## src/rtl/mem_arbiter.sv

```systemverilog
// Two-requester memory arbiter: instruction fetch and load/store share one memory port.
// Round-robin on conflict, registered outputs, and an abort with err if m_rdy never arrives.
module mem_arbiter #(
    parameter int unsigned TIMEOUT = 255
) (
    input  logic        CLK,
    input  logic        RESET,

    input  logic        i_req,
    input  logic [31:0] i_addr,
    output logic [31:0] i_rdata,
    output logic        i_ack,
    output logic        i_err,

    input  logic        d_req,
    input  logic        d_we,
    input  logic [3:0]  d_wmask,
    input  logic [31:0] d_addr,
    input  logic [31:0] d_wdata,
    output logic [31:0] d_rdata,
    output logic        d_ack,
    output logic        d_err,

    output logic        m_req,
    output logic        m_we,
    output logic [3:0]  m_wmask,
    output logic [31:0] m_addr,
    output logic [31:0] m_wdata,
    input  logic [31:0] m_rdata,
    input  logic        m_rdy,

    output logic        owner
);

    localparam logic [1:0] IDLE = 2'd0;
    localparam logic [1:0] BUSY = 2'd1;
    localparam logic [1:0] RESP = 2'd2;

    logic [1:0] state;
    logic [7:0] wait_cnt;
    logic       timed_out;
    logic       grant_d;
    logic       timeout_hit;

    // NOTE: always_comb assigns every output on every path, so no latch can be inferred.
    always_comb begin
        grant_d     = (i_req && d_req) ? ~owner : d_req;
        timeout_hit = ({1'b0, wait_cnt} + 9'd1) == 9'(TIMEOUT);
    end

    // NOTE: state and all outputs use non-blocking assignments and the async reset,
    // so every output is a flop that clears the instant RESET falls.
    always_ff @(posedge CLK or negedge RESET) begin
        if (!RESET) begin
            state     <= IDLE;
            wait_cnt  <= 8'd0;
            timed_out <= 1'b0;
            owner     <= 1'b1;
            m_req     <= 1'b0;
            m_we      <= 1'b0;
            m_wmask   <= 4'd0;
            m_addr    <= 32'd0;
            m_wdata   <= 32'd0;
            i_rdata   <= 32'd0;
            d_rdata   <= 32'd0;
            i_ack     <= 1'b0;
            i_err     <= 1'b0;
            d_ack     <= 1'b0;
            d_err     <= 1'b0;
        end else begin
            i_ack <= 1'b0;
            i_err <= 1'b0;
            d_ack <= 1'b0;
            d_err <= 1'b0;
            case (state)
                IDLE: begin
                    if (i_req || d_req) begin
                        state    <= BUSY;
                        owner    <= grant_d;
                        wait_cnt <= 8'd0;
                        m_req    <= 1'b1;
                        if (grant_d) begin
                            m_addr  <= d_addr;
                            m_we    <= d_we;
                            m_wmask <= d_wmask;
                            m_wdata <= d_wdata;
                        end else begin
                            // Fetch is read-only whatever the data port is driving.
                            m_addr  <= i_addr;
                            m_we    <= 1'b0;
                            m_wmask <= 4'd0;
                            m_wdata <= 32'd0;
                        end
                    end
                end
                BUSY: begin
                    if (m_rdy) begin
                        state     <= RESP;
                        m_req     <= 1'b0;
                        timed_out <= 1'b0;
                        if (owner) d_rdata <= m_rdata;
                        else       i_rdata <= m_rdata;
                    end else if (timeout_hit) begin
                        state     <= RESP;
                        m_req     <= 1'b0;
                        timed_out <= 1'b1;
                        if (owner) d_rdata <= 32'd0;
                        else       i_rdata <= 32'd0;
                    end else begin
                        wait_cnt <= wait_cnt + 8'd1;
                    end
                end
                RESP: begin
                    state <= IDLE;
                    if (owner) begin
                        d_ack <= 1'b1;
                        d_err <= timed_out;
                    end else begin
                        i_ack <= 1'b1;
                        i_err <= timed_out;
                    end
                end
                default: state <= IDLE;
            endcase
        end
    end

endmodule
```

## config.mk

```make
export PLATFORM = asap7
export DESIGN_NAME = mem_arbiter
export DESIGN_NICKNAME = d
export VERILOG_FILES = /design/src/rtl/mem_arbiter.sv
export SDC_FILE = /design/constraint.sdc
export NUM_CORES = 1
export LEC_CHECK = 0
export BUFFER_PORTS_ARGS = -buffer_cell BUFx2_ASAP7_75t_R
export CAP_MARGIN = 20
export CORE_UTILIZATION = 30
export CORNER = TC
export DETAILED_ROUTE_END_ITERATION = 10
export GPL_TIMING_DRIVEN = 0
export PLACE_DENSITY = 0.63
export SLEW_MARGIN = 5
export SYNTH_ARGS = -nofsm -noshare
export SYNTH_HDL_FRONTEND = slang
export SYNTH_SLANG_ARGS = --single-unit
```

## constraint.sdc

```tcl
# times in ps, capacitances in fF
create_clock -name CLK -period 280 [get_ports CLK]
set_input_delay 0 -clock CLK [delete_from_list [all_inputs] [get_ports CLK]]
set_output_delay 0 -clock CLK [all_outputs]
set_load 0.5 [all_outputs]
```

# == After elaboration in Yosys (flattened, before gate mapping) ==
# Index checks and enable logic that the tools add are counted.
# word_totals
elab_cells,72
reg_bits,150
out_inout_bits,139
inputBits,138
# classes
reduce_logical,12
n_bitwise,1
eq_ne,7
addsub,2
muxes,35
# ops
operator,n
32-bit two-way mux,10
8-bit two-way mux,3
8-bit one-hot mux with 2 select lines,1
1-bit two-way mux,15
8-bit by 1-bit adder with 9-bit output (second input constant),1
9-bit by 8-bit equality test with 1-bit output (second input constant),1
3-bit AND reduction,3
8-bit by 1-bit adder with 8-bit output (second input constant),1
2-bit two-way mux,3
2-bit inequality test (second input constant),3
2-bit AND reduction,3
4-bit two-way mux,1
2-bit one-hot mux with 2 select lines,1
4-bit AND reduction,1
2-bit nonzero test,2
3-bit inequality test (second input constant),1
2-bit by 1-bit equality test with 1-bit output (second input constant),1
2-bit equality test (second input constant),1
2-bit zero test,1
1-bit one-hot mux with 2 select lines,1
1-bit logical AND,1
1-bit logical OR,1
1-bit inverter,1

# == Depth between registers and ports, before layout ==
# Gate-level depths: netlist (run 1).
# logic_depth
ltp_word,5
mapped_depth,7
ltp_nobuf,6

# == Least setup slack after synthesis (run 1) ==
# OpenSTA, ideal clock, no wires.
# synth_timing
kind,register to register
from,register owner
to,register m_addr[10]
period_less_slack_ps,286.4
required_ps,254.2
path_buffers,2
slack_ps,-6.4
stages_incl_launch_ff,8
arrival_time_ps,260.6
setup_ps,25.8
path_cell_list,DFFASRHQNx1 -> INVx3 -> AO21x1 -> BUFx2 -> BUFx2 -> NAND2x1 -> OA211x2 -> AOI21x1
# synth_via
elab_chain_cells,3
# synth_rtl
item,line,source
from (decl),32,output logic owner
from (signal assigned),79,owner <= grant_d;
1-bit inverter (no line),-,
1-bit two-way mux,47,grant_d = (i_req && d_req) ? ~owner : d_req;
32-bit two-way mux,82,if (grant_d) begin
to (signal assigned),83,m_addr <= d_addr;
to (signal assigned),89,m_addr <= i_addr;
to (decl),27,"output logic [31:0] m_addr,"
# Every way passes these cells.
# A chain may end at the register's enable or synchronous reset.

# == Worst setup path in the final report (run 1) ==
# layout_timing
from,register wait_cnt[5]
to,register d_rdata[14]
# layout_via
elab_chain_cells,4
# layout_rtl
item,line,source
from (decl),40,logic [7:0] wait_cnt;
from (signal assigned),110,wait_cnt <= wait_cnt + 8'd1;
8-bit by 1-bit adder with 9-bit output,48,"timeout_hit = ({1'b0, wait_cnt} + 9'd1) == 9'(TIMEOUT);"
9-bit by 8-bit equality test with 1-bit output,48,
2-bit nonzero test (no line),-,
3-bit AND reduction (no line),-,
to (signal assigned),101,if (owner) d_rdata <= m_rdata;
to (decl),20,"output logic [31:0] d_rdata,"
# Every way passes these cells.

==> results of run 1 <==
-- report_power, final --
part | switching (W) | internal, W
clock | 0.000263 | 0.000297
sequential | 0.000137 | 0.00103
combinational | 0.000677 | 0.000780
-- worst max-delay path, delay by kind of cell, from the launching register on --
family / cells / cell delay, ps
simple gates: 3 / 102
buf+inv: 2 / 40
flops: 1 / 63
compound gates: 2 / 61
-- cell type report --
class / count / area share [%]
clock inverters: 11 / 0.5299
multi-input cells: 256 / 17.38
inverters: 187 / 4.769
plain buffers: 35 / 1.909
well taps: 132 / 2.220
clock buffers: 20 / 2.204
tie cells: 150 / 3.785
flip-flops and latches: 150 / 32.80
repair buffers: 804 / 34.40
-- flip-flops by register name, summed over array words and instances (netlist names), 2 cells and up --
| signal | count |
|---|---|
| i_rdata | 32 |
| d_rdata | 32 |
| wait_cnt | 8 |
| m_addr | 32 |
| m_wmask | 4 |
| m_wdata | 32 |
| state | 2 |
-- layout by cell type, fill, tap and decap left out, types with 5 or more instances in the layout --
cell and instances:
AND3x1_ASAP7_75t_R 8, NOR2x1_ASAP7_75t_R 8, INVx3_ASAP7_75t_R 6, TIEHIx1_ASAP7_75t_R 150, DFFASRHQNx1_ASAP7_75t_R 150, AO21x1_ASAP7_75t_R 7, BUFx10_ASAP7_75t_R 17, BUFx2_ASAP7_75t_R 810
OA211x2_ASAP7_75t_R 34, BUFx6f_ASAP7_75t_R 9, NAND2x1_ASAP7_75t_R 35, INVx1_ASAP7_75t_R 185, AO22x2_ASAP7_75t_R 60, OR3x1_ASAP7_75t_R 6, AOI21x1_ASAP7_75t_R 33, AO22x1_ASAP7_75t_R 41
AND2x2_ASAP7_75t_R 5, BUFx3_ASAP7_75t_R 15
-- how the worst max path moves through the flow --
stage / depth (start not counted) / from / slack [ps] / to
final: 7 / wait_cnt[5] / 3 / d_rdata[14]
after global routing: 7 / wait_cnt[5] / -7 / d_rdata[6]
after CTS: 7 / wait_cnt[3] / -11 / d_rdata[6]
after detailed placement: 7 / owner / -36 / m_addr[9]
after global placement: 1 / RESET / -111 / owner
after floorplan: 7 / owner / -6 / m_addr[10]
-- kinds of logic after synthesis --
group,Yosys count
other,1
buffers and inverters,222
AO/OA/AOI/OAI,183
flip-flops,150
AND/OR/NAND/NOR,73
-- per-stage QoR --
step	instances	worst slack, ps	utilization, %	power (W)
final	1745	2.507	53.94	0.003182
after global routing	1745	-6.778	53.94	0.003296
after CTS	1470	-11.26	47.57	0.003068
after detailed placement	1188	-36.22	40.35	0.002403
after global placement	1186	-110.8	40.07	0.002391
after floorplan	778	-6.412	-	0.001908
-- what timing repair did --
item	in CTS	in global routing
endpoints found under the setup margin	100	110
setup buffers	5	7
pin swaps	1	13
hold endpoints to repair	249	72
resized for setup	6	12
cloned	0	1
hold buffers	246	267
-- layer usage --
metal	up-vias	share of wire, %
M6	0	0
M7	-	0
M2	5489	34
M5	0	3.5
M1	3818	-
M3	921	48
M4	143	15
==> impl_results.md, run 1 <==
- Global router's overall resource usage: 8.274%
- Area leader, netlist: DFFASRHQNx1_ASAP7_75t_R
- Crit-path max FO: 10
- Main area contributors after synthesis: DFFASRHQNx1_ASAP7_75t_R 58%, AO22x2_ASAP7_75t_R 8.9%, INVx1_ASAP7_75t_R 8.2%, AO22x1_ASAP7_75t_R 5.5%, OA211x2_ASAP7_75t_R 4.0%
- Vias per Instance: 5.943
- Multi-input gate area in the final layout: 30.14 um2
- Wire length of the first global-routing pass: 4308 um
- Critical hold path startpoint: d_req
- M2 capacity usage during global routing: 18.58%
- Total grt overflow: 0
- Starting density of the core: 30.58%
- Top cell by count, worst path: OR4x1_ASAP7_75t_R
- Clock tree from TritonCTS: built
- Fraction of registers with async set or reset after synthesis: 100.0%
- Dominant cell by count in the synthesized netlist: INVx1_ASAP7_75t_R
- Transition at the pin with the smallest max-transition slack: 212.0 ps
- RSZ-0062 raised after global routing: yes
- Sequential share of the synthesized area: 57.85%
- Routability-driven placement congestion ratio: 0.5621
- Fin Setup TNS: 0 ps
- Largest vdd supply drop: 6.232 mV
- Antenna-violating nets left: 0
- Area of the placeable core: 321.4 um2
- Cell-by-cell trace of the critical path: OR4x1, OR4x1, AO21x2, INVx5, NAND2x2, BUFx6f, AO22x2
- Maximum number of pins on one net before global-route repair: 65
- DRC Markers: 0
- Worst-Skew Late Latency: 85 ps
- Adder-cell area share of the yosys netlist: 0%
- # port buffers: 276
- TritonRoute pass-1 iters: 4
- Number of nets in the final layout: 1,739
- Result of the run: complete, no violations
- Cells on worst reg2reg path: 7
- Static leakage: 125.8 nW
- Share of Yosys cell area claimed by the top area cell type: 57.85%
- Depth of the CTS H-tree: 4
- Yosys reg bits: 150
- Count of boundary I/O pins: 277
- Layout filler cell count: 1,427
- Clk slew on worst S/H paths: 18 ps
- M4 WL post-DR: 501 um
- Worst min path class: input port to flip-flop
- Average instance area after synthesis: 0.1563 um2
- Antenna diode count: 0
- Post-layout minimum cycle time: 277.5 ps
- Critical Path End Type: flip-flop
- Grt M4 use: 5.312%
- Parity-gate share of the synthesized area counting xor and xnor cells: 0%
- Max-capacitance violation count: 0
- Commonest cells post-synth: 185 x INVx1_ASAP7_75t_R, 150 x DFFASRHQNx1_ASAP7_75t_R, 60 x AO22x2_ASAP7_75t_R
- Cell chosen for the clock root: BUFx4_ASAP7_75t_R
- TritonCTS sink count: 150
- Layout overhead on the synthesized area: 76.38%
- Critical-path cell with the highest stage delay: DFFASRHQNx1_ASAP7_75t_R
- Reg-to-Reg End: d_rdata[14]
- Finished layout cell area: 173.4 um2
- Area share of and/or/nand/nor cells after synthesis: 6.735%
- Synth warnings: 1
- M3 layer wire length in the routed design: 1590 um
- Yosys cell types: 27
- Final Max Tran Viols: 0
- Fraction of final layout cells sized beyond drive strength 1: 60.63%
- Buffer levels on the longest clock path: 2
- Final-layout worst hold slack: 1.818 ps
- Num CTS Buffers: 17
- CP Data Required Time: 356 ps
- Clock Skew: 5.090 ps
- Delay contributed by the slowest stage of the critical path: 63 ps
- Share of the cycle needed by the critical path after routing: 99.10%
- Max_slew headroom: 33.76%
- 1st-iter DRT viols: 292
- WL per Instance: 1.917 um
- Half-perimeter wire length of the detailed placement result: 1925 um
- M2 Wirelength: 1134 um
- Die height: 20.10 um
- Aggregate routed wire length: 3345 um
- Main synth FF type: DFFASRHQNx1_ASAP7_75t_R
- Endpoint with the worst hold slack: m_addr[0]
- Number of placement rows: 66
- Main combinational cell family by area after synthesis: compound AO/OA/AOI/OAI gates
- Type of the worst setup path: flip-flop to flip-flop
- Critical path launch point type: flip-flop
- Die footprint: 404.0 um2
- Synth Instances: 629
- Share of the synthesized area in compound gates (AO/OA/AOI/OAI): 23.91%
- Startpoint of the worst-slack reg-to-reg timing path: wait_cnt[5]
- Vias in the first global route: 8,262
- Placed Instance Area: 129.7 um2
- Area taken by flip-flops and latches: 56.86 um2
- Die span in x: 20.10 um
- Most crowded layer after global routing: M2
- Final setup violation count: 0
- Arrival time of the worst setup path: 354 ps
- Final number of hold-violating endpoints: 0
- Via Count: 10,370
- Area of the mapped netlist: 98.28 um2
- Power Density: 18,350 nW/um2
- R2r setup slk: 3 ps
- Worst Hold Depth: 5
- Grt M3 use: 14.84%
- Highest achievable clock rate: 3604 MHz
(Power assumes the default switching activity.)
==> inputs of run 2 (changes only) <==
Settings changed: CTS_BUF_LIST set to BUFx2_ASAP7_75t_R.
==> impl_results.md, run 2 (synthesis results as in run 1) <==
- Worst-Skew Late Latency: 84 ps
- Crit-path max FO: 10
- M4 WL post-DR: 463 um
- Number of nets in the final layout: 1,776
- M3 layer wire length in the routed design: 1591 um
- TritonRoute pass-1 iters: 4
- Count of boundary I/O pins: 277
- Wire length of the first global-routing pass: 4310 um
- Antenna-violating nets left: 0
- Cells on worst reg2reg path: 7
- Highest achievable clock rate: 3582 MHz
- Share of the cycle needed by the critical path after routing: 99.71%
- M2 Wirelength: 1164 um
- Final Max Tran Viols: 0
- Reg-to-Reg End: d_rdata[27]
- Die span in x: 20.10 um
- Total grt overflow: 0
- Final setup violation count: 0
- Most frequent standard cell in the layout excluding fill and tap cells: BUFx2_ASAP7_75t_R
- Critical path launch point type: flip-flop
- Max_slew headroom: 30.89%
- Depth of the CTS H-tree: 4
- Layout filler cell count: 1,450
- CP Data Required Time: 359 ps
- Area of the placeable core: 321.4 um2
- Power Density: 17,050 nW/um2
- Share of the core filled with cells: 54.06%
- TritonCTS sink count: 150
- Fraction of final layout cells sized beyond drive strength 1: 61.58%
- RSZ-0062 raised after global routing: yes
- Most frequent cells in the layout: 860 x BUFx2_ASAP7_75t_R, 184 x INVx1_ASAP7_75t_R, 150 x DFFASRHQNx1_ASAP7_75t_R, 150 x TIEHIx1_ASAP7_75t_R, 60 x AO22x2_ASAP7_75t_R
- Layout overhead on the synthesized area: 76.80%
- Static leakage: 124.4 nW
- Critical Path End Type: flip-flop
- Type of the worst setup path: flip-flop to flip-flop
- Final-layout worst hold slack: -18.16 ps
- # port buffers: 276
- Largest vdd supply drop: 4.438 mV
- Arrival time of the worst setup path: 358 ps
- Routability-driven placement congestion ratio: 0.5621
- Critical path origin: wait_cnt[5]
- Result of the run: finished, violations left
- Maximum number of pins on one net before global-route repair: 65
- Aggregate routed wire length: 3331 um
- Vias in the first global route: 8,282
- Number of placement rows: 66
- Via Count: 10,400
- Clock Skew: 7.285 ps
- WL per Instance: 1.869 um
- Capturing element of the worst setup path: d_rdata[27]
- R2r setup slk: 0.8 ps
- Violated checks: negative hold slack
- Buffer levels on the longest clock path: 2
- Startpoint of the worst-slack reg-to-reg timing path: wait_cnt[5]
- Worst min path class: input port to flip-flop
- Post-layout minimum cycle time: 279.2 ps
- Antenna diode count: 0
- DRC Markers: 0
- Transition at the pin with the smallest max-transition slack: 221.2 ps
- Die height: 20.10 um
- Vias per Instance: 5.836
- Global router's overall resource usage: 8.295%
- Final number of hold-violating endpoints: 30
- Clock tree from TritonCTS: built
- Starting density of the core: 30.58%
- Die footprint: 404.0 um2
- 1st-iter DRT viols: 223
- Fin Setup TNS: 0 ps
- Clk slew on worst S/H paths: 45 ps
- Half-perimeter wire length of the detailed placement result: 1925 um
- Num CTS Buffers: 17
- Max-capacitance violation count: 0
- Cell chosen for the clock root: BUFx2_ASAP7_75t_R
-- run 2: cell types whose count changed in the layout (fill, tap and decap cells not counted), sizes merged --
| cell | delta |
|---|---|
| BUF | +35 |
| INV | +2 |
-- run 2: final cells by class --
type / instances / area, um2 / area share, %
repair buffers: 841 / 62.39 / 35.90
flip-flops and latches: 150 / 56.86 / 32.72
multi-input cells: 256 / 30.14 / 17.34
inverters: 187 / 8.281 / 4.766
tie cells: 150 / 6.561 / 3.776
well taps: 132 / 3.849 / 2.215
plain buffers: 35 / 3.339 / 1.921
clock buffers: 18 / 1.312 / 0.7552
clock inverters: 13 / 1.035 / 0.5957
-- run 2: timing repair --
action,CTS,global route
pin swaps,1,8
gates cloned,0,1
endpoints found under the hold margin,249,88
hold buffers,248,298
setup endpoints to repair,109,109
gates resized for setup,10,11
setup buffers,7,9
-- run 2: how the worst min path moves through the flow --
| stage | start | to | depth (start not counted) |
|---|---|---|---|
| global route | i_addr[15] | m_addr[15] | 6 |
| CTS | d_addr[31] | m_addr[31] | 4 |
| global placement | m_rdy | timed_out | 2 |
| floorplan | RESET | owner | 0 |
| detailed placement | RESET | m_wdata[25] | 1 |
| finish | i_addr[23] | m_addr[23] | 6 |
-- run 2: critical path, cell delays in order (launching register included) --
cell,delay (ps)
DFFASRHQNx1_ASAP7_75t_R,69
OR4x1_ASAP7_75t_R,41
OR4x1_ASAP7_75t_R,42
AO21x2_ASAP7_75t_R,33
INVx5_ASAP7_75t_R,13
NAND2x2_ASAP7_75t_R,18
BUFx6f_ASAP7_75t_R,26
AO22x2_ASAP7_75t_R,28
-- run 2: where the power goes --
part | leakage, nW | switching (W) | internal [W] | total (W)
sequential | 25.1 | 0.000138 | 0.00102 | 0.00116
combinational | 96.9 | 0.000681 | 0.000798 | 0.00148
clock | 2.38 | 0.000241 | 0.0000849 | 0.000325
-- run 2: per-layer routing --
metal	vias up	part of all wire, %	global-route usage (%)
M6	0	0	0
M1	3892	-	-
M7	-	0	0
M4	129	14	5.072
M3	854	48	14.80
M5	0	3.3	2.430
M2	5524	35	18.86
-- run 2: per-stage QoR --
step | setup slack, ps | hold slack (ps) | cell area (um2) | total power [W] | std cells
detailed placement | -36.22 | 17.96 | 129.7 | 0.002403 | 1188
global route | -6.718 | -28.14 | 173.8 | 0.003080 | 1782
finish | 0.8089 | -18.16 | 173.8 | 0.002962 | 1782
floorplan | -6.412 | -26.67 | 104.8 | 0.001908 | 778
global placement | -110.8 | 19.85 | 128.8 | 0.002391 | 1186
CTS | -13.58 | -60.27 | 150.9 | 0.002831 | 1474
==> inputs of run 3 (changes only) <==
Settings changed: RECOVER_POWER set to 50, SLEW_MARGIN 5 to unset.
==> impl_results.md, run 3 (synthesis results as in run 1) <==
- Transition at the pin with the smallest max-transition slack: 188.9 ps
- Worst min path class: input port to flip-flop
- Depth of the CTS H-tree: 4
- Placed Cells incl. Taps: 1,189
- Wire length of the first global-routing pass: 4334 um
- Antenna-violating nets left: 0
- Crit-path max FO: 42
- Aggregate routed wire length: 3387 um
- Critical hold path startpoint: i_addr[22]
- Clk slew on worst S/H paths: 41 ps
- Layout overhead on the synthesized area: 76.15%
- Largest vdd supply drop: 4.605 mV
- Half-perimeter wire length of the detailed placement result: 1937 um
- Post-layout minimum cycle time: 288.5 ps
- Maximum number of pins on one net before global-route repair: 43
- CP Data Required Time: 383 ps
- Clock Skew: 11.13 ps
- Highest achievable clock rate: 3466 MHz
- Critical path launch point type: input port
- Vias per Instance: 5.907
- Final Max Tran Viols: 0
- 1st-iter DRT viols: 189
- Critical Path End Type: asynchronous set/reset pin
- Area of the placeable core: 321.4 um2
- RSZ-0062 raised after global routing: yes
- Die span in x: 20.10 um
- Vias in the first global route: 8,356
- Final setup violation count: 96
- Most frequent cells in the layout: 865 x BUFx2_ASAP7_75t_R, 185 x INVx1_ASAP7_75t_R, 150 x DFFASRHQNx1_ASAP7_75t_R, 150 x TIEHIx1_ASAP7_75t_R, 60 x AO22x2_ASAP7_75t_R
- DRC Markers: 0
- Total grt overflow: 0
- Type of the worst setup path: input port to asynchronous set/reset pin
- Global router's overall resource usage: 8.358%
- WL per Instance: 1.899 um
- Starting density of the core: 30.58%
- Die footprint: 404.0 um2
- Max_slew headroom: 40.98%
- Layout filler cell count: 1,398
- Max-capacitance violation count: 0
- Die height: 20.10 um
- Critical path origin: RESET
- Violated checks: negative hold slack, negative setup slack
- Num CTS Buffers: 17
- Number of nets in the final layout: 1,777
- Buffer levels on the longest clock path: 2
- Final cell count without fillers: 1,784
- Antenna diode count: 0
- Share of the cycle needed by the critical path after routing: 103.0%
- Most frequent standard cell in the layout excluding fill and tap cells: BUFx2_ASAP7_75t_R
- Static leakage: 123.1 nW
- Worst-Skew Late Latency: 89 ps
- TritonCTS sink count: 150
- TritonRoute pass-1 iters: 4
- Arrival time of the worst setup path: 392 ps
- Via Count: 10,540
- Number of placement rows: 66
- Final-layout worst hold slack: -50.04 ps
- Count of boundary I/O pins: 277
- Clock tree from TritonCTS: built
- Area taken by flip-flops and latches: 56.86 um2
- Fraction of final layout cells sized beyond drive strength 1: 61.50%
- Routability-driven placement congestion ratio: 0.5621
- Cell chosen for the clock root: BUFx2_ASAP7_75t_R
- Result of the run: finished, violations left
- Final number of hold-violating endpoints: 30
- Startpoint of the worst-slack reg-to-reg timing path: wait_cnt[3]
- # port buffers: 276
- Multi-input gate area in the final layout: 30.12 um2
- Post-route worst setup slack: -8.504 ps
- Power Density: 17,180 nW/um2
[run 3: critical path, stage by stage]
cell and delay, ps:
BUFx2_ASAP7_75t_R 14, BUFx2_ASAP7_75t_R 17, BUFx2_ASAP7_75t_R 17, BUFx2_ASAP7_75t_R 18, BUFx4_ASAP7_75t_R 23, BUFx2_ASAP7_75t_R 70
BUFx2_ASAP7_75t_R 106, BUFx4_ASAP7_75t_R 91
[run 3: final timing paths]
path | end | slack, ps | cells after the start
max reg2reg | i_rdata[24] | -8 | 7
max in group CLK | i_rdata[24] | -8 | 7
min in group asynchronous | m_wmask[2] | 16 | 6
max | i_rdata[21] | -9 | 8
min | m_addr[22] | -50 | 4
min reg2reg | m_addr[3] | 55 | 1
[run 3: report_power, final]
| group | switching (W) | internal, W | total [W] | leakage [nW] |
|---|---|---|---|---|
| combinational | 0.000684 | 0.000800 | 0.00148 | 95.6 |
| sequential | 0.000139 | 0.00102 | 0.00116 | 25.1 |
| clock | 0.000245 | 0.0000875 | 0.000333 | 2.42 |
| total | 0.00107 | 0.00191 | 0.00297 | 123 |
[run 3: cell type report]
cell class,instances,share of cell area (%)
repair buffers,842,35.67
flip-flops and latches,150,32.84
plain buffers,35,1.912
clock buffers,19,0.8001
multi-input cells,256,17.40
tie cells,150,3.790
well taps,132,2.223
clock inverters,13,0.5895
inverters,187,4.775
[run 3: metal layers]
layer | vias up | part of all wire [%] | wire length (um) | GRT usage [%]
M3 | 919 | 47 | 1595 | 14.98
M5 | 4 | 4.0 | 135 | 2.410
M2 | 5572 | 34 | 1137 | 18.78
M6 | 4 | 0.030 | 1 | 0
M4 | 144 | 15 | 512 | 5.302
M7 | - | 0.15 | 5 | 0
M1 | 3895 | - | - | -
[run 3: metrics by stage]
| stage | area [um2] | worst slack, ps | total power (W) | utilization (%) | setup TNS, ps |
|---|---|---|---|---|---|
| 3_3_place_gp | 128.8 | -110.8 | 0.002391 | 40.07 | -2122 |
| 3_5_place_dp | 130.0 | -37.67 | 0.002404 | 40.45 | -2114 |
| 2_1_floorplan | 104.8 | -6.412 | 0.001908 | - | -161.0 |
| 6_report | 173.1 | -8.504 | 0.002975 | 53.86 | -356.5 |
| 4_1_cts | 151.3 | -17.45 | 0.002839 | 47.09 | -768.0 |
| 5_1_grt | 173.1 | -19.86 | 0.003090 | 53.86 | -1386 |
[run 3: timing repair]
action / 4_1_cts / 5_1_grt
setup buffers: 6 / 10
endpoints found under the setup margin: 110 / 117
hold buffers: 248 / 298
cloned: 1 / 0
pin swaps: 7 / 5
endpoints found under the hold margin: 249 / 94
gates resized for setup: 11 / 5
